[src/rtl/onewire_pkg.sv]
// Shared 1-wire definitions: controller states, default bus timings in
// microseconds, and the microsecond-to-clock-tick conversion.
package onewire_pkg;

  typedef enum logic [2:0] {
    IDLE,
    RST_LOW,
    RST_WAIT,
    FETCH,
    LOAD,
    SLOT_LOW,
    SLOT_REC
  } ow_state_e;

  localparam int unsigned DEF_TICKS_PER_US     = 50;
  localparam int unsigned DEF_T_W1_LOW_US      = 6;
  localparam int unsigned DEF_T_W0_LOW_US      = 60;
  localparam int unsigned DEF_T_SLOT_US        = 70;
  localparam int unsigned DEF_T_RST_LOW_US     = 480;
  localparam int unsigned DEF_T_PRES_SAMPLE_US = 70;
  localparam int unsigned DEF_T_RST_REL_US     = 410;

  function automatic int unsigned us_to_ticks(input int unsigned us,
                                              input int unsigned ticks_per_us);
    return us * ticks_per_us;
  endfunction

endpackage

[src/rtl/onewire_slot_timer.sv]
// Loadable down-counter; done is high whenever the count has reached zero.
module onewire_slot_timer #(
  parameter int unsigned CNT_W = 16
) (
  input  logic             clock,
  input  logic             reset,
  input  logic             load,
  input  logic [CNT_W-1:0] load_val,
  output logic [CNT_W-1:0] count,
  output logic             done
);

  logic [CNT_W-1:0] count_q, count_d;

  always_comb begin
    count_d = count_q;
    if (load) begin
      count_d = load_val;
    end else if (count_q != '0) begin
      count_d = count_q - CNT_W'(1);
    end
  end

  always_ff @(posedge clock or negedge reset) begin
    if (!reset) begin
      count_q <= '0;
    end else begin
      count_q <= count_d;
    end
  end

  assign count = count_q;
  assign done  = (count_q == '0);

endmodule

[src/rtl/onewire_fifo_tx.sv]
// 1-wire transmitter: drains the byte FIFO LSB-first as write slots and runs
// bus reset / presence-detect sequences on request.
module onewire_fifo_tx
  import onewire_pkg::*;
#(
  parameter int unsigned TICKS_PER_US     = DEF_TICKS_PER_US,
  parameter int unsigned T_W1_LOW_US      = DEF_T_W1_LOW_US,
  parameter int unsigned T_W0_LOW_US      = DEF_T_W0_LOW_US,
  parameter int unsigned T_SLOT_US        = DEF_T_SLOT_US,
  parameter int unsigned T_RST_LOW_US     = DEF_T_RST_LOW_US,
  parameter int unsigned T_PRES_SAMPLE_US = DEF_T_PRES_SAMPLE_US,
  parameter int unsigned T_RST_REL_US     = DEF_T_RST_REL_US
) (
  input  logic       clock,
  input  logic       reset,
  input  logic       enable,
  input  logic       reset_req,
  input  logic       fifo_empty,
  output logic       fifo_rd,
  input  logic [7:0] fifo_data,
  input  logic       ow_in,
  output logic       ow_drive_low,
  output logic       busy,
  output logic       presence,
  output logic       byte_done
);

  localparam int unsigned CNT_W = $clog2(T_RST_LOW_US * TICKS_PER_US + 1);

  // Timer load values are one less than the duration: a state is left on the
  // cycle its count reaches zero.
  localparam logic [CNT_W-1:0] RST_LOW_LD = CNT_W'(us_to_ticks(T_RST_LOW_US, TICKS_PER_US) - 1);
  localparam logic [CNT_W-1:0] RST_REL_LD = CNT_W'(us_to_ticks(T_RST_REL_US, TICKS_PER_US) - 1);
  localparam logic [CNT_W-1:0] PRES_CNT   =
    CNT_W'(us_to_ticks(T_RST_REL_US - T_PRES_SAMPLE_US, TICKS_PER_US));
  localparam logic [CNT_W-1:0] W1_LOW_LD  = CNT_W'(us_to_ticks(T_W1_LOW_US, TICKS_PER_US) - 1);
  localparam logic [CNT_W-1:0] W0_LOW_LD  = CNT_W'(us_to_ticks(T_W0_LOW_US, TICKS_PER_US) - 1);
  localparam logic [CNT_W-1:0] W1_REC_LD  =
    CNT_W'(us_to_ticks(T_SLOT_US - T_W1_LOW_US, TICKS_PER_US) - 1);
  localparam logic [CNT_W-1:0] W0_REC_LD  =
    CNT_W'(us_to_ticks(T_SLOT_US - T_W0_LOW_US, TICKS_PER_US) - 1);

  ow_state_e        state_q, state_d;
  logic [7:0]       shift_q, shift_d;
  logic [2:0]       bit_cnt_q, bit_cnt_d;
  logic             presence_q, presence_d;
  logic             byte_done_q, byte_done_d;
  logic             ow_drive_low_q, ow_drive_low_d;
  logic             rd_c;
  logic             tmr_load;
  logic [CNT_W-1:0] tmr_val;
  logic [CNT_W-1:0] tmr_count;
  logic             tmr_done;

  onewire_slot_timer #(
    .CNT_W (CNT_W)
  ) u_timer (
    .clock    (clock),
    .reset    (reset),
    .load     (tmr_load),
    .load_val (tmr_val),
    .count    (tmr_count),
    .done     (tmr_done)
  );

  always_comb begin
    state_d     = state_q;
    shift_d     = shift_q;
    bit_cnt_d   = bit_cnt_q;
    presence_d  = presence_q;
    byte_done_d = 1'b0;
    rd_c        = 1'b0;
    tmr_load    = 1'b0;
    tmr_val     = '0;
    case (state_q)
      IDLE: begin
        if (reset_req) begin
          state_d  = RST_LOW;
          tmr_load = 1'b1;
          tmr_val  = RST_LOW_LD;
        end else if (enable && !fifo_empty) begin
          rd_c    = 1'b1;
          state_d = FETCH;
        end
      end
      RST_LOW: begin
        if (tmr_done) begin
          state_d  = RST_WAIT;
          tmr_load = 1'b1;
          tmr_val  = RST_REL_LD;
        end
      end
      RST_WAIT: begin
        if (tmr_count == PRES_CNT) begin
          presence_d = !ow_in;
        end
        if (tmr_done) begin
          state_d = IDLE;
        end
      end
      FETCH: state_d = LOAD;
      LOAD: begin
        shift_d   = fifo_data;
        bit_cnt_d = 3'd0;
        state_d   = SLOT_LOW;
        tmr_load  = 1'b1;
        tmr_val   = fifo_data[0] ? W1_LOW_LD : W0_LOW_LD;
      end
      SLOT_LOW: begin
        if (tmr_done) begin
          state_d  = SLOT_REC;
          tmr_load = 1'b1;
          tmr_val  = shift_q[0] ? W1_REC_LD : W0_REC_LD;
        end
      end
      SLOT_REC: begin
        if (tmr_done) begin
          shift_d   = shift_q >> 1;
          bit_cnt_d = bit_cnt_q + 3'd1;
          if (bit_cnt_q == 3'd7) begin
            byte_done_d = 1'b1;
            if (enable && !fifo_empty) begin
              rd_c    = 1'b1;
              state_d = FETCH;
            end else begin
              state_d = IDLE;
            end
          end else begin
            state_d  = SLOT_LOW;
            tmr_load = 1'b1;
            tmr_val  = shift_q[1] ? W1_LOW_LD : W0_LOW_LD;
          end
        end
      end
      default: state_d = IDLE;
    endcase
    // Pad enable follows the next state so it can be a plain flop output.
    ow_drive_low_d = (state_d == RST_LOW) || (state_d == SLOT_LOW);
  end

  always_ff @(posedge clock or negedge reset) begin
    if (!reset) begin
      state_q        <= IDLE;
      shift_q        <= '0;
      bit_cnt_q      <= '0;
      presence_q     <= 1'b0;
      byte_done_q    <= 1'b0;
      ow_drive_low_q <= 1'b0;
    end else begin
      state_q        <= state_d;
      shift_q        <= shift_d;
      bit_cnt_q      <= bit_cnt_d;
      presence_q     <= presence_d;
      byte_done_q    <= byte_done_d;
      ow_drive_low_q <= ow_drive_low_d;
    end
  end

  // The pop strobe is decoded from IDLE, so hold it off while reset is low.
  assign fifo_rd      = rd_c & reset;
  assign ow_drive_low = ow_drive_low_q;
  assign busy         = (state_q != IDLE);
  assign presence     = presence_q;
  assign byte_done    = byte_done_q;

endmodule
[config.mk]
export PLATFORM = asap7
export DESIGN_NAME = onewire_fifo_tx
export DESIGN_NICKNAME = d
export VERILOG_FILES = /design/src/rtl/onewire_pkg.sv /design/src/rtl/onewire_slot_timer.sv /design/src/rtl/onewire_fifo_tx.sv
export SDC_FILE = /design/constraint.sdc
export NUM_CORES = 1
export LEC_CHECK = 0
export ABC_AREA = 1
export BUFFER_PORTS_ARGS = -buffer_cell BUFx2_ASAP7_75t_R
export CAP_MARGIN = 30
export CORE_ASPECT_RATIO = 0.8
export CORE_MARGIN = 1
export CORE_UTILIZATION = 40
export CORNER = TC
export CTS_CLUSTER_DIAMETER = 20
export CTS_CLUSTER_SIZE = 28
export DETAILED_ROUTE_END_ITERATION = 12
export PLACE_DENSITY = 0.67
export SYNTH_ARGS = -nofsm -noshare
export SYNTH_HDL_FRONTEND = slang
export SYNTH_SLANG_ARGS = --single-unit
[constraint.sdc]
# times in ps, capacitances in fF
create_clock -name clock -period 450 [get_ports clock]
set_input_delay 45 -clock clock [delete_from_list [all_inputs] [get_ports clock]]
set_output_delay 45 -clock clock [all_outputs]
set_load 0.5 [all_outputs]
[After elaboration in Yosys (flattened, before gate mapping)]
Cells that the tools add are included.
Storage, ports and cells
  bits in registers: 32
  input port bits: 14
  output and inout port bits: 5
  logic and storage cells: 71
Cells by class
  add/subtract/negate cells: 2
  equal/unequal tests: 11
  multiplexer cells: 37
  bitwise operators: 1
  reduce and logical (&&, ||, !) cells: 13
Operator list (number)
  15-bit one-hot mux with 5 select lines: 1
  12-bit 2-to-1 mux: 6
  15-bit 2-to-1 mux: 4
  3-bit 2-to-1 mux: 8
  3-bit one-hot mux with 7 select lines: 1
  8-bit one-hot mux with 2 select lines: 1
  15-bit == test, second input constant: 1
  3-bit == test, second input constant: 5
  15-bit logical NOT: 1
  15-bit nonzero test: 1
  15-bit by 1-bit subtractor with 15-bit output, second input constant: 1
  1-bit 2-to-1 mux: 11
  8-bit 2-to-1 mux: 1
  3-bit by 1-bit == test with 1-bit output, second input constant: 2
  3-bit by 2-bit == test with 1-bit output, second input constant: 2
  3-bit one-hot mux with 2 select lines: 1
  1-bit one-hot mux with 4 select lines: 1
  2-bit AND reduction: 2
  2-bit nonzero test: 2
  3-bit by 1-bit adder with 3-bit output, second input constant: 1
  3-bit logical NOT: 1
  3-bit nonzero test: 1
  1-bit logical NOT: 2
  2-bit 2-to-1 mux: 1
  other kinds (6): 6

[Logic depth before layout (Yosys ltp)]
Gate-level depths: netlist (run 1).
  depth in word-level cells: 8
  mapped depth: 10
  mapped depth without buffers: 9

[By module]
From an unflattened synthesis (run 1), not the netlist that was laid out.
Second synthesis, totals
  cell total of the unflattened synthesis: 279
  area total of the unflattened synthesis: 35.182 um^2
Modules (own cells, without submodules)
  onewire_fifo_tx: instances 1, cells an instance 152, area an instance 18.604 um^2, sequential area each 6.444 um^2
  onewire_slot_timer: instances 1, cells an instance 127, area an instance 16.577 um^2, sequential area each 5.686 um^2

[Least setup slack after synthesis (run 1)]
OpenSTA, ideal clock, no wires.
  kind: reg2reg
  start: register u_timer.count_q[0], in the netlist u_timer.count[0]
  end: register u_timer.count_q[6], in the netlist u_timer.count[6]
  setup time: 28.4 ps
  arrival time: 296.9 ps
  data required time: 421.6 ps
  slack: 124.7 ps
  stages on the path, launching flop included: 10
  path buffers: 0
  clock period less this slack: 325.3 ps
  cells stage by stage: DFFASRHQNx1 NAND2x2 NOR2x2 NAND2x2 NOR2x2 NAND2x2 NAND2x2 INVx3 OAI21x1 AOI21x1
On the way
  word-level cells in the longest chain between the ends: 4
  elaborated cells between the ends (all ways): 12
  those cells by class: add/sub (1); mux (8); reduce/logical (3)
Ends and longest elaborated chain
  start: declaration: RTL line onewire_slot_timer.sv:13  | logic [CNT_W-1:0] count_q, count_d;
  start signal: assignment: RTL line onewire_slot_timer.sv:28  | count_q <= count_d;
  parallel branches: the longest is 4 deep, another holds 15-bit by 1-bit subtractor with 15-bit output
Several ways; the timed one is not identified. The select of a mux whose other input is x is not followed.
A chain may end at the register's enable or synchronous reset.

[Worst setup path in the final report (run 1)]
  start: register u_timer.count_q[0], in the netlist u_timer.count[0]
  end: output port fifo_rd
On the way
  word-level cells in the longest chain between the ends: 4
Ends and longest elaborated chain
  15-bit logical NOT: RTL line onewire_slot_timer.sv:33  | assign done = (count_q == '0);
  1-bit 2-to-1 mux: RTL line onewire_fifo_tx.sv:117  | if (tmr_done) begin
  1-bit one-hot mux with 2 select lines: RTL line onewire_fifo_tx.sv:75  | case (state_q)
  1-bit AND: RTL line onewire_fifo_tx.sv:160  | assign fifo_rd = rd_c & reset;
  end: declaration: RTL line onewire_fifo_tx.sv:19  | output logic fifo_rd,
Every way passes these cells.

==> results of run 1 <==
[sequential cells by signal, indices dropped and copies added (netlist names)]
signal	count
state_q	3
byte_done	1
u_timer.count	15
ow_drive_low	1
presence	1
shift_q	8
bit_cnt_q	3
[power by group]
part	total, W	internal (W)	switching [W]
clock	0.0000529	0.0000236	0.0000293
combinational	0.000202	0.0000869	0.000115
sequential	0.000162	0.000123	0.0000389
[cell usage after synthesis, drive strengths merged]
master     count
BUF            3
AND2           4
AND5           2
INV           32
XNOR2          4
OA21           8
AOI21         20
NOR3           3
OR2            1
OAI21         12
NAND2         26
XOR2           5
NAND3          5
TIEHI          1
DFFASRHQN     32
NOR2          35
OAI22          1
AO21          18
OR3            7
AND3           7
[layout make-up]
class,instances,share of cell area [%]
inverter,32,4.24
tap,56,4.57
clock buffer,7,1.80
sequential,32,34.0
timing repair buffer,18,3.67
clock inverter,1,0.204
multi-input combinational,158,47.6
tie,32,3.92
[per-stage QoR]
| stage | instances | setup slack (ps) | hold slack (ps) | power, W | utilization, % |
|---|---|---|---|---|---|
| 5_1_grt | 336 | 50.9 | 6.77 | 0.000434 | 48.3 |
| 4_1_cts | 336 | 64.8 | 7.85 | 0.000418 | 48.3 |
| 3_3_place_gp | 328 | 90.2 | 56.4 | 0.000366 | 47.4 |
| 3_5_place_dp | 328 | 87.6 | 55.9 | 0.000367 | 47.4 |
| 6_report | 336 | 65.2 | 8.69 | 0.000416 | 48.3 |
| 2_1_floorplan | 257 | 125 | 23.8 | 0.000342 | - |
[worst max-delay path by stage]
stage / start / end / depth (start not counted)
2_1_floorplan: u_timer.count[0] / u_timer.count[6] / 9
3_3_place_gp: state_q[0] / u_timer.count[6] / 9
3_5_place_dp: state_q[0] / u_timer.count[6] / 9
4_1_cts: u_timer.count[0] / fifo_rd / 8
5_1_grt: u_timer.count[5] / fifo_rd / 8
6_report: u_timer.count[0] / fifo_rd / 8
[kinds of logic (layout without fill, tap and decap cells)]
family          Yosys count  count (layout)  synth area share [%]
buf+inv                  35              58                  5.83
simple gates             90              90                  30.0
flops                    32              32                  39.1
xor+xnor                  9               9                  4.66
other cells               1              32                 0.141
compound gates           59              59                  20.3
[routing by layer]
metal	up-vias	routed length (microns)	track usage [%]
M1	802	-	-
M2	1095	259	16.8
M3	93	216	9.46
M4	13	42	1.67
M5	0	15	1.96
M6	0	0	0
M7	-	0	0
[worst max-delay path, cell delays in order (launching register included)]
cell and delay (ps):
DFFASRHQNx1 88, NAND2x2 26, NOR2x2 20, NAND2x2 31
NOR2x2 39, NAND2x1 27, OAI21x1 16, AND3x1 19
BUFx2 19
==> results.md, run 1 <==
* Status: finished, final reports clean
* Crit end category: primary output
* Max Cap Viol at 0
* Cell count after synthesis at roughly 230
* Avg Inst Size Synth at around 0.14 sq um
* Initial Util at between 40% and 50%
* FF/Latch Area at around 12 sq um
* Area Overhead vs Synth at 15.2%
* Post-synth cell types at 28
* Boundary Pins at 19
* Largest net degree at the start of global routing at 34
* RSZ-0062 raised after global routing: false
* Reg-to-reg critical path startpoint: state_q[0]
* Clock buffer count from CTS at 5
* Synthesized area at 31.0 sq um
* Die width at between 10 and 15 microns
* Worst Skew at between 5 and 6 ps
* CP arrival at ~340 ps
* Lkg Pwr at around 23 nW
* Initial DRT Pass Iterations at 4
* Peak supply drop at around 3300 uV
* Setup_tns at 0 ps
* Period minus WS final at roughly 380 ps
* Post-CTS Hold Fix Bufs at 0
* Endpoints failing hold at 0
* Die Y at approximately 9.9 microns
* Hold Crit Class: in2reg
* Commonest cells after routing, fill and taps aside: DFFASRHQNx1, TIEHIx1, NOR2x1
* YS warnings at 1
* Rel. slew slack at 55.8%
* Post-synthesis sequential area ratio at approximately 39%
* Vias in the first global route at 1830
* CTS H-tree lvls at 2
* Die area at 117 sq um
* Reg-to-reg endpoint: u_timer.count[10]
* Root buffer cell: BUFx2
* Multi-input combinational cell area at roughly 17 sq um
* Iteration-0 DRC count of the detailed router at 46
* Total track usage at 6.03%
* Setup violations, final at 0
* Worst setup path category: reg2out
* GRT overflow at 0
* # nets final at a little under 300
* TritonCTS clock tree: built
* Quantity of gates resized following cts at 0
* Share of layout cells above drive strength 1 at 22.5%
* Synth area leader: DFFASRHQNx1
* Rows at 28
* DRC at 0
* Crit share post-route at between 80% and 90%
* Max FO, Critical Path at 9
* Vias at 2003
* Min-Delay Path Depth at 3
* Least-Margin Pin Slew at 141 ps
* CTS Buffer Depth at 2
* Peak Freq at roughly 2600 MHz
* WP data required at a little over 400 ps
* First-pass GRT wire length at roughly 900 microns
* N_diodes at 0
* Core box area at approximately 74 sq um
* Postcts setup bufs at 0
* Worst setup SP type: flop
* Synth top area cells: DFFASRHQNx1, NOR2x1, AOI21x1
* DRT antenna net count at 0
* TritonCTS sink count at 32
* Final HPWL DP at 430 microns
* Vias/cell at 5.96
* Cell Pwr Density at around 12000 nW/um^2
* Area after DPL at 35.0 sq um
* Post-route cell area at 35.7 sq um
* Worst hold start: fifo_data[7]
* Filler instances at roughly 400
* DR WL/cell at approximately 1.6 microns
* Port bufs at 18
* Routability cong. at roughly 0.55
* Yosys reg bits at 32
* Worst Reg-to-Reg Cells at 8
* Detailed-route wire length at 534 microns
* Yosys top cell area share at 39.1%
* WHS Endpoint: shift_q[7]
* Worst-path clk slew at 33 ps
* Reg2Reg Setup Slack at approximately 82 ps
* Worst skew pair latency at 52 ps
* Fin. max-slew vios at 0
Note: power is estimated with default switching activity, not from simulation.
==> run 2: changes to the inputs <==
--- a/config.mk
+++ b/config.mk
@@ -15,7 +15,7 @@
 export CTS_CLUSTER_DIAMETER = 20
 export CTS_CLUSTER_SIZE = 28
 export DETAILED_ROUTE_END_ITERATION = 12
-export PLACE_DENSITY = 0.67
+export PLACE_DENSITY = 0.6
 export SYNTH_ARGS = -nofsm -noshare
 export SYNTH_HDL_FRONTEND = slang
 export SYNTH_SLANG_ARGS = --single-unit
==> run 2 against run 1 <==
Worst hold slack better by 0.25 ps. Routed wire length increased by 7.5%. Setup slack hardly changed. Combinational power about the same. Clock skew up 0.28 ps. Count of clock-buffer cells in the layout did not move. Sequential power is essentially flat. Core utilization is 0.099 points lower. Sequential share of layout area is 0.069 points higher. Design area is 0.20% lower. Final cell count decreased by 0.30%. Register-to-register slack got worse by 4 ps. Critical path type unchanged. Critical endpoint unchanged. Highest routed layer unchanged.
==> results.md, run 2 (same netlist as run 1, synthesis figures left out) <==
* Vias at ~2100
* Total chip power at 0.000415 W
* Vias in the first global route at between 1500 and 2000
* Rel. slew slack at between 50% and 60%
* Initial Util at 41.9%
* CTS H-tree lvls at 2
* Critical-path cell list: NAND2x2 > NOR2x2 > NAND2x2 > NOR2x2 > NAND2x1 > OAI21x1 > AND3x1 > BUFx2
* Cell Pwr Density at between 10000 and 15000 nW/um^2
* Quantity of gates resized following cts at 0
* Die Y at between 9 and 10 microns
* Peak Freq at 2600 MHz
* Slowest stage cell, crit path: DFFASRHQNx1
* Core box area at 73.9 sq um
* Post-layout util at between 40% and 50%
* Vias/cell at 6.20
* TritonCTS sink count at 32
* Share of layout cells above drive strength 1 at 22.2%
* Die area at between 100 and 150 sq um
* WP buf/inv at 1
* Rows at 28
* Max reg flops at 15
* Commonest cells after routing, fill and taps aside: DFFASRHQNx1, TIEHIx1, NOR2x1
* Clock buffer count from CTS at 5
* Final HPWL DP at ~460 microns
* Worst-path clk slew at about 32 ps
* Hold Crit Class: in2reg
* GRT overflow at 0
* Worst Skew at about 5.5 ps
* Fin. max-slew vios at 0
* Worst setup SP type: flop
* DRT antenna net count at 0
* Setup_tns at 0 ps
* Max FO, Critical Path at 9
* CP arrival at around 340 ps
* Reg2Reg Setup Slack at approximately 77 ps
* Area Overhead vs Synth at 15.0%
* Initial DRT Pass Iterations at 2
* Iteration-0 DRC count of the detailed router at 21
* DRC at 0
* Detailed-route wire length at about 570 microns
* Endpoints failing hold at 0
* Worst path top cell family by delay: simple AND/OR/NAND/NOR gates
* N_diodes at 0
* # nets final at just under 300
* DR WL/cell at roughly 1.7 microns
* Area after DPL at ~35 sq um
* Postcts setup bufs at 0
* Status: finished, final reports clean
* Worst skew pair latency at a little over 50 ps
* RSZ-0062 raised after global routing: false
* Peak supply drop at around 3300 uV
* Lkg Pwr at approximately 23 nW
* Root buffer cell: BUFx2
* WP data required at ~410 ps
* Least-Margin Pin Slew at between 100 and 150 ps
* Crit end category: primary output
* Period minus WS final at between 300 and 400 ps
* Largest net degree at the start of global routing at 34
* CP max stage delay at a little under 90 ps
* Total track usage at under 10%
* Port bufs at 18
* Boundary Pins at 19
* Post-route cell area at ~36 sq um
* TritonCTS clock tree: built
* Worst setup path category: reg2out
* Setup violations, final at 0
* Crit share post-route at 85.5%
* Routability cong. at 0.527
* Post-CTS Hold Fix Bufs at 0
* CTS Buffer Depth at 2
* Max Cap Viol at 0
* First-pass GRT wire length at about 930 microns
* Die width at between 10 and 15 microns
==> run 2: routing by layer <==
metal,track usage [%],vias to the layer above,routed length (microns)
M1,-,801,-
M2,17.9,1189,296
M3,9.88,74,234
M4,1.87,14,31
M5,1.53,0,13
M6,0,0,0
M7,0,-,0
==> run 2: worst reg2reg max path, stage delays in order (launching register included) <==
cell,delay (ps)
DFFASRHQNx1,88
NAND2x2,27
NOR2x2,21
NAND2x2,33
NOR2x2,41
INVx4,29
AO21x1,53
INVx4,29
OA21x2,26
NOR2x1,10
==> run 2: through the flow <==
stage               setup slack, ps  cells  hold slack [ps]
floorplan                       125    257             23.8
global placement               81.5    328             56.6
detailed placement             81.2    328             57.1
CTS                            63.8    335             8.15
global route                   53.4    335             6.23
finish                         65.2    335             8.94
==> run 2: final timing paths <==
path	startpoint	end	depth (start not counted)
max	u_timer.count[0]	fifo_rd	8
min	fifo_data[7]	shift_q[7]	3
max reg2reg	u_timer.count[0]	bit_cnt_q[1]	9
min reg2reg	shift_q[5]	shift_q[5]	1
max in group asynchronous	reset	u_timer.count[3]	1
min in group asynchronous	reset	byte_done	1
==> run 2: where the power goes <==
part / internal [W] / switching, W / total (W)
Clock: 0.0000228 / 0.0000278 / 0.0000506
Combinational: 0.0000869 / 0.000114 / 0.000201
Sequential: 0.000123 / 0.0000405 / 0.000164
==> run 2: final cells by class <==
| class | instances | area [sq um] |
|---|---|---|
| clock buffer | 7 | 0.642 |
| fill | 403 | 38.2 |
| inverter | 32 | 1.52 |
| multi-input combinational | 158 | 17.0 |
| sequential | 32 | 12.1 |
| tap | 56 | 1.63 |
| tie | 32 | 1.40 |
| timing repair buffer | 18 | 1.31 |
==> run 3: changes to the inputs <==
--- a/config.mk
+++ b/config.mk
@@ -16,6 +16,7 @@
 export CTS_CLUSTER_SIZE = 28
 export DETAILED_ROUTE_END_ITERATION = 12
 export PLACE_DENSITY = 0.6
+export REMOVE_ABC_BUFFERS = 1
 export SYNTH_ARGS = -nofsm -noshare
 export SYNTH_HDL_FRONTEND = slang
 export SYNTH_SLANG_ARGS = --single-unit
==> constraint.sdc (replaced) <==
# times in ps, capacitances in fF
create_clock -name clock -period 400 [get_ports clock]
set_input_delay 40 -clock clock [delete_from_list [all_inputs] [get_ports clock]]
set_output_delay 40 -clock clock [all_outputs]
set_load 0.5 [all_outputs]
==> run 3 against run 2 <==
Core utilization up 0.36 points. Via count down 0.91%. Routed wire length down 5.7%. Global-route usage down 0.27 points. Sequential share of layout area down 0.25 points. Combinational power up 16%. Sequential power up 9%. Sequential cell count unchanged. Non-clock buffer count up 3.
==> results.md, run 3 (same netlist as run 1, synthesis figures left out) <==
* TritonCTS sink count at 32
* Post-CTS Hold Fix Bufs at 0
* WHS Endpoint: shift_q[7]
* Routability cong. at around 0.54
* Area Overhead vs Synth at 15.9%
* Initial Util at a little over two fifths
* Multi-input combinational cell area at between 15 and 20 sq um
* # nets final at just under 300
* Die width at ~12 microns
* Max FO, Critical Path at 9
* Reg-to-reg endpoint: bit_cnt_q[1]
* Fin. max-slew vios at 0
* FF/Latch Area at around 12 sq um
* Port bufs at 18
* Worst setup path category: reg2out
* Rel. slew slack at between 60% and 70%
* Worst Skew at between 5 and 6 ps
* Worst skew pair latency at around 50 ps
* Detailed-route wire length at between 500 and 600 microns
* DR WL/cell at roughly 1.6 microns
* Endpoints failing hold at 0
* Largest net degree at the start of global routing at 33
* Vias/cell at 6.09
* Peak Freq at ~2700 MHz
* Worst setup SP type: flop
* Boundary Pins at 19
* Setup violations, final at 0
* Crit end category: primary output
* Postcts setup bufs at 0
* Filler instances at roughly 390
* Final cell count without fillers at 338
* Lkg Pwr at about 24 nW
* CP arrival at roughly 330 ps
* Initial DRT Pass Iterations at 3
* Share of layout cells above drive strength 1 at between 20 and 25%
* M2 Wirelength at around 260 microns
* Clock buffer count from CTS at 5
* Vias in the first global route at between 1500 and 2000
* Wire length on M4 at 33 microns
* DRT antenna net count at 0
* Die area at 117 sq um
* Rows at 28
* Quantity of gates resized following cts at 0
* RSZ-0062 raised after global routing: false
* TritonCTS clock tree: built
* GRT overflow at 0
* Vias at just over 2000
* Commonest cells after routing, fill and taps aside: DFFASRHQNx1, TIEHIx1, NOR2x1
* CTS Buffer Depth at 2
* Root buffer cell: BUFx2
* N_diodes at 0
* Cell Pwr Density at 13100 nW/um^2
* Hold Crit Class: in2reg
* Worst-path clk slew at approximately 31 ps
* Reg2Reg Setup Slack at 38 ps
* Iteration-0 DRC count of the detailed router at 30
* Peak supply drop at 2950 uV
* Total track usage at about 6.0%
* Crit share post-route at 93.7%
* Cells after DPL at 331
* DRC at 0
* Die Y at slightly below 10 microns
* Setup_tns at 0 ps
* Min-Delay Path Depth at 3
* Core box area at about 74 sq um
* Reg-to-reg critical path startpoint: u_timer.count[0]
* Final HPWL DP at 424 microns
* First-pass GRT wire length at between 800 and 900 microns
* Post-layout util at approximately half
* Least-Margin Pin Slew at around 100 ps
* Worst Reg-to-Reg Cells at 9
* Status: finished, final reports clean
* CTS H-tree lvls at 2
* WP data required at about 360 ps
* Worst hold start: fifo_data[7]
* M3 Wirelength at roughly 240 microns
* Max reg flops at 15
* Period minus WS final at approximately 370 ps
* Max Cap Viol at 0
==> run 3: changes by cell type in the layout (fill, tap and decap cells not counted), sizes merged <==
cell | before | now
BUF | 25 | 28
==> run 3: final cells by class <==
type	count	area share, %
multi-input combinational	158	47.4
sequential	32	33.8
tap	56	4.55
timing repair buffer	21	4.38
inverter	32	4.22
tie	32	3.90
clock buffer	7	1.79
==> run 3: critical path: stages (launching register included) <==
cell and delay (ps):
DFFASRHQNx1 87, NAND2x2 26, NOR2x2 21, NAND2x2 31, NOR2x2 38, NAND2x1 27, OAI21x1 15, AND3x1 18
BUFx2 18
==> run 3: layer usage <==
layer / up-vias / track usage, % / share of wire, %
M1: 807 / - / -
M2: 1150 / 15.9 / 47
M3: 84 / 10.4 / 44
M4: 18 / 1.70 / 6.1
M5: 0 / 1.68 / 2.6
M6: 0 / 0 / 0
M7: - / 0 / 0
==> run 3: worst max-delay path by stage <==
stage,startpoint,endpoint,slack (ps),depth (start not counted)
after global routing,u_timer.count[0],fifo_rd,10,8
after global placement,u_timer.count[0],bit_cnt_q[1],49,9
after floorplan,state_q[0],u_timer.count[6],69,9
final,u_timer.count[0],fifo_rd,25,8
after detailed placement,u_timer.count[0],bit_cnt_q[1],43,9
after CTS,u_timer.count[0],fifo_rd,23,8
==> run 3: power breakdown <==
part / switching [W] / internal, W
Combinational: 0.000133 / 0.000100
Sequential: 0.0000398 / 0.000138
Clock: 0.0000317 / 0.0000256
==> run 3: metrics by stage <==
stage | hold slack, ps | setup slack, ps | area, sq um | power, W
floorplan | 18.8 | 69.2 | 32.1 | 0.000381
global placement | 56.0 | 49.5 | 35.3 | 0.000415
detailed placement | 55.8 | 42.5 | 35.3 | 0.000415
CTS | 2.73 | 22.8 | 35.9 | 0.000471
global route | 1.90 | 10.2 | 35.9 | 0.000487
finish | 4.33 | 25.2 | 35.9 | 0.000469
